**config.mk**
```make
export PLATFORM = ihp-sg13g2
export DESIGN_NAME = dmem_responder
export DESIGN_NICKNAME = d
export VERILOG_FILES = /design/src/rtl/dmem_pkg.sv /design/src/rtl/dmem_storage.sv /design/src/rtl/dmem_responder.sv
export SDC_FILE = /design/constraint.sdc
export NUM_CORES = 2
export LEC_CHECK = 0
export BUFFER_PORTS_ARGS = -buffer_cell sg13g2_buf_2
export CORE_MARGIN = 20
export CORE_UTILIZATION = 55
export CTS_BUF_LIST = sg13g2_buf_8
export CTS_CLUSTER_DIAMETER = 30
export DETAILED_ROUTE_END_ITERATION = 10
export PLACE_DENSITY = 0.85
export SYNTH_ARGS = -nofsm -noshare
export SYNTH_HDL_FRONTEND = slang
export SYNTH_SLANG_ARGS = --single-unit
```
**constraint.sdc**
```tcl
create_clock -name clk -period 85.2 [get_ports clk]
set_input_delay 8.52 -clock clk [delete_from_list [all_inputs] [get_ports clk]]
set_output_delay 8.52 -clock clk [all_outputs]
set_load 0.03 [all_outputs]
```
**src/rtl/dmem_pkg.sv**
```systemverilog
// Shared types and constants for the multi-cycle data-memory responder.
package dmem_pkg;

  typedef enum logic [1:0] {
    IDLE = 2'd0,
    WAIT = 2'd1,
    DONE = 2'd2
  } dmem_state_t;

  localparam int unsigned DMEM_DEFAULT_LATENCY = 3;

endpackage

```
**src/rtl/dmem_storage.sv**
```systemverilog
// Word-addressed register array: async clear, one synchronous write port,
// one combinational read port.
module dmem_storage #(
  parameter int unsigned WORD_LENGTH = 8,
  parameter int unsigned ADDR_LENGTH = 8
) (
  input  logic                   clk,
  input  logic                   rst,
  input  logic                   we_i,
  input  logic [ADDR_LENGTH-1:0] waddr_i,
  input  logic [WORD_LENGTH-1:0] wdata_i,
  input  logic [ADDR_LENGTH-1:0] raddr_i,
  output logic [WORD_LENGTH-1:0] rdata_o
);

  localparam int unsigned DEPTH = 2 ** ADDR_LENGTH;

  logic [WORD_LENGTH-1:0] mem_q [DEPTH];

  always_ff @(posedge clk or posedge rst) begin
    if (rst) begin
      mem_q <= '{default: '0};
    end else if (we_i) begin
      mem_q[waddr_i] <= wdata_i;
    end
  end

  assign rdata_o = mem_q[raddr_i];

endmodule

```
**src/rtl/dmem_responder.sv**
```systemverilog
// MEM-stage data-memory responder: accepts one load/store, stalls the pipeline
// for LATENCY cycles, then returns load data or commits the store.
module dmem_responder
  import dmem_pkg::*;
#(
  parameter int unsigned WORD_LENGTH = 8,
  parameter int unsigned ADDR_LENGTH = 8,
  parameter int unsigned LATENCY     = DMEM_DEFAULT_LATENCY
) (
  input  logic                   clk,
  input  logic                   rst,
  input  logic                   req_read,
  input  logic                   req_write,
  input  logic [ADDR_LENGTH-1:0] req_addr,
  input  logic [WORD_LENGTH-1:0] req_wdata,
  output logic                   stall,
  output logic [WORD_LENGTH-1:0] rdata,
  output logic                   rdata_valid,
  output logic                   err_rw
);

  localparam logic [3:0] LAST_CNT = 4'(LATENCY - 1);

  dmem_state_t            state_q;
  logic [3:0]             cnt_q;
  logic                   is_write_q;
  logic [ADDR_LENGTH-1:0] addr_q;
  logic [WORD_LENGTH-1:0] wdata_q;
  logic [WORD_LENGTH-1:0] rdata_q;
  logic                   valid_q;
  logic                   err_q;

  logic                   req_any;
  logic                   mem_we;
  logic [ADDR_LENGTH-1:0] mem_raddr;
  logic [WORD_LENGTH-1:0] mem_rdata;

  assign req_any = req_read | req_write;

  // In IDLE the read port follows the live request so LATENCY==1 loads
  // can capture data on the accepting edge.
  assign mem_raddr = (state_q == IDLE) ? req_addr : addr_q;
  assign mem_we    = (state_q == DONE) && is_write_q;

  dmem_storage #(
    .WORD_LENGTH(WORD_LENGTH),
    .ADDR_LENGTH(ADDR_LENGTH)
  ) u_storage (
    .clk    (clk),
    .rst    (rst),
    .we_i   (mem_we),
    .waddr_i(addr_q),
    .wdata_i(wdata_q),
    .raddr_i(mem_raddr),
    .rdata_o(mem_rdata)
  );

  always_ff @(posedge clk or posedge rst) begin
    if (rst) begin
      state_q    <= IDLE;
      cnt_q      <= 4'd0;
      is_write_q <= 1'b0;
      addr_q     <= '0;
      wdata_q    <= '0;
      rdata_q    <= '0;
      valid_q    <= 1'b0;
      err_q      <= 1'b0;
    end else begin
      valid_q <= 1'b0;
      case (state_q)
        IDLE: begin
          if (req_any) begin
            is_write_q <= req_write;
            addr_q     <= req_addr;
            wdata_q    <= req_wdata;
            cnt_q      <= 4'd1;
            if (req_read && req_write) begin
              err_q <= 1'b1;
            end
            if (LATENCY == 1) begin
              state_q <= DONE;
              if (!req_write) begin
                rdata_q <= mem_rdata;
                valid_q <= 1'b1;
              end
            end else begin
              state_q <= WAIT;
            end
          end
        end
        WAIT: begin
          cnt_q <= cnt_q + 4'd1;
          if (cnt_q == LAST_CNT) begin
            state_q <= DONE;
            if (!is_write_q) begin
              rdata_q <= mem_rdata;
              valid_q <= 1'b1;
            end
          end
        end
        DONE: begin
          state_q <= IDLE;
        end
        default: begin
          state_q <= IDLE;
        end
      endcase
    end
  end

  // Reset gates stall directly so the freeze releases without waiting for a clock.
  assign stall = !rst && ((state_q == WAIT) || ((state_q == IDLE) && req_any));

  assign rdata       = rdata_q;
  assign rdata_valid = valid_q;
  assign err_rw      = err_q;

endmodule

```
==> summary.txt <==
Placement
  • DP HPWL: 311,000 um
  • IO Port Bufs: 30
  • Dpl ws: 67.60 ns
  • Placer Congestion: 0.544
  • Placed cells: 8,272

Drt
  • Drt pass-1 iters: 5
  • Final WL: 433,000 um
  • Vias/cell: 7.82
  • Detailed router's first-iteration violation count: 5,851
  • DR WL/cell: 46.9 um
  • Routed wl Metal3: 195,000 um
  • Final ANT Viol Nets: 0
  • Metal2 wire length: 199,000 um
  • Drt drc: 0
  • Vias: 72,240
  • Metal4 wire len: 35,200 um

Floorplan
  • IO Count: 31
  • Core Rows: 152
  • Tapcells: 0
  • Die Y: 619 um
  • Die area: 383,000 um2
  • Initial Util: 55.5%
  • Core Footprint: 332,000 um2
  • Die X: 619 um

Critical path
  • Max incr delay on CP: 0.21 ns
  • Data arrival, critical path: 9.09 ns
  • Crit path launch type: input pin
  • R2R depth: 17
  • Crit Path Max Fanout: 6
  • WP data required: 76.68 ns
  • Setup crit end kind: output pin
  • Worst Path Class, Setup: in -> out
  • CP max stage cell: a21o_1
  • Worst path cell trace: buf_2 -> nor2_1 -> a21o_1 -> nor2_1 -> buf_2
  • Critical R2R Launch: state_q[1]
  • Critical path startpoint: req_read

Hold path
  • Hold Path Cell Cnt: 1
  • Hold_sp: err_rw
  • Hold Crit Class: reg -> reg

STA
  • Max-fanout violation count: 1
  • Setup ws final: 67.59 ns
  • Max Fclk: 0.0568 GHz
  • Slew Viols, Final: 0
  • Slew headroom: 40.2%
  • Final Hold Fails: 0
  • Setup TNS: 0 ns
  • RSZ-0062 raised after global routing: false
  • Post-layout min period: 17.61 ns
  • Tightest Pin Transition: 1.50 ns
  • Worst Skew: 0.0200 ns
  • Final worst path period share: 20.7%
  • # setup viols final: 0

Status
  • Status: finished, violations left
  • Failing checks: fanout limit

Clock network
  • CTS tree: done
  • Post-CTS Resized: 0
  • Htree depth: 7
  • Clock root buffer: buf_8
  • Total CTS buffers: 630
  • Post-CTS Hold Fix Bufs: 0
  • Postcts setup bufs: 0
  • Worst-Skew Late Latency: 0.55 ns
  • Reg clk slew, reported paths: 0.02 ns
  • Clock sink count: 2,081
  • Clock tree buffer depth: 4

Run
  • Maxcap violations: 0

Logic synthesis
  • Main synth FF type: dfrbpq_1
  • Seq/Total Area, Yosys: 55.3%
  • Yosys warning total: 1
  • Most numerous cell in the Yosys netlist: mux2_1
  • Synth area leaders: dfrbpq_1, mux2_1, nand2_1
  • Syn_area_per_cell: 23.0 um2
  • Most instantiated cells after synthesis: mux2_1, dfrbpq_1, nand2_1, nand3_1, buf_2
  • Yosys top cell by area: dfrbpq_1
  • Post-synth top area share: 55.3%
  • Post-Syn Nets: 8,020
  • Synthesized flop and latch total: 2,081
  • Post-Syn Instances: 8,000
  • Number of library cell types mapped by synthesis: 36
  • Post-Synthesis Cell Area: 184,000 um2

Power
  • Worst VDD drop: 466 uV
  • Power Dens Cells: 15.7 nW/um2
  • P_leak: 9880 nW

Global routing
  • First-pass GRT wire length: 619,000 um
  • Initial antenna violation count: 3
  • Vias in the first global route: 71,454
  • Total grt overflow: 0
  • Total Routing Usage GR: 14.1%
  • Largest net degree at the start of global routing: 17

Cells and area
  • Area occupied by registers: 102,000 um2
  • Fin nets: 8,924
  • Area grow syn2layout: 8.67%
  • Multi-input gate area: 70,800 um2
  • Non-filler cells, final: 9,234
  • Layout cell share with drive strength beyond 1: 9.82%
  • Fillers: 14,614
-- metal layers --
metal / up-vias / track usage [%] / share of wire [%]
Metal1: 32154 / - / -
Metal2: 35977 / 32.3 / 46
Metal3: 3917 / 23.0 / 45
Metal4: 192 / 1.63 / 8.1
Metal5: - / 0.161 / 0.63
-- placed cells by master, fill, tap and decap left out, types with 4 or more instances in the layout --
cell type  count
buf_2         30
mux4_1       171
buf_8        719
nand2_2        9
and4_1        47
nand3_1      411
or4_1          7
and2_1        44
dfrbpq_1    2081
nor4_1        42
nor2b_1       26
nor3_1        44
nor3_2         4
inv_4         36
inv_2         94
a21o_1        14
a221oi_1      57
a21oi_1       69
nand4_1       66
mux2_1      2422
nor2_1       174
buf_1       1149
nor2_2         8
a22oi_1      101
inv_1        173
o21ai_1      127
or2_1          5
nand2b_1      35
nand2_1     1054
-- critical path: cells and delay by family --
family / cells / cell delay, ns
AOI/OAI and AO/OA: 1 / 0.21
buffers and inverters: 2 / 0.19
and+or+nand+nor: 2 / 0.17
-- metrics by stage --
step | cell area, um2 | hold WS, ns | util (%) | power, mW
2_1_floorplan | 184000 | 0.280 | - | 2.07
3_3_place_gp | 182000 | 0.281 | 54.7 | 2.12
3_5_place_dp | 182000 | 0.280 | 54.7 | 2.13
4_1_cts | 200000 | 0.290 | 60.3 | 3.09
5_1_grt | 200000 | 0.300 | 60.3 | 3.19
6_report | 200000 | 0.286 | 60.3 | 3.14
-- power by group --
group	switching [mW]	internal, mW	total, mW
registers	0.0118	1.34	1.36
logic	0.538	0.258	0.797
clock network	0.344	0.631	0.983
-- state kept, by name, summed over array words and instances (netlist names), 2 cells and up --
name             count
addr_q               8
u_storage.mem_q   2048
rdata                8
wdata_q              8
cnt_q                4
state_q              2
-- path summary, 6_finish.rpt --
kind | end | slack, ns
setup / recovery | stall | 67.59
hold / removal | err_rw | 0.29
min in group asynchronous | state_q[0] | 8.45
hold reg to reg | err_rw | 0.29
setup reg to reg | rdata[1] | 80.58
max in group asynchronous | u_storage.mem_q[1796] | 74.16
-- logic make-up after synthesis --
kind of cell	share of synthesized area (%)
mux	27.4
simple gates	8.86
xor+xnor	0.00787
flops	55.3
buf+inv	6.33
compound gates	2.10
-- cell type report --
class / instances / share of cell area (%)
Sequential cell: 2081 / 50.9
Multi-Input combinational cell: 4947 / 35.3
Clock buffer: 719 / 8.46
Timing Repair Buffer: 1179 / 4.30
Clock inverter: 241 / 0.854
Inverter: 65 / 0.179
Antenna cell: 2 / 0.00543
Note: power is estimated with default switching activity, not from simulation.
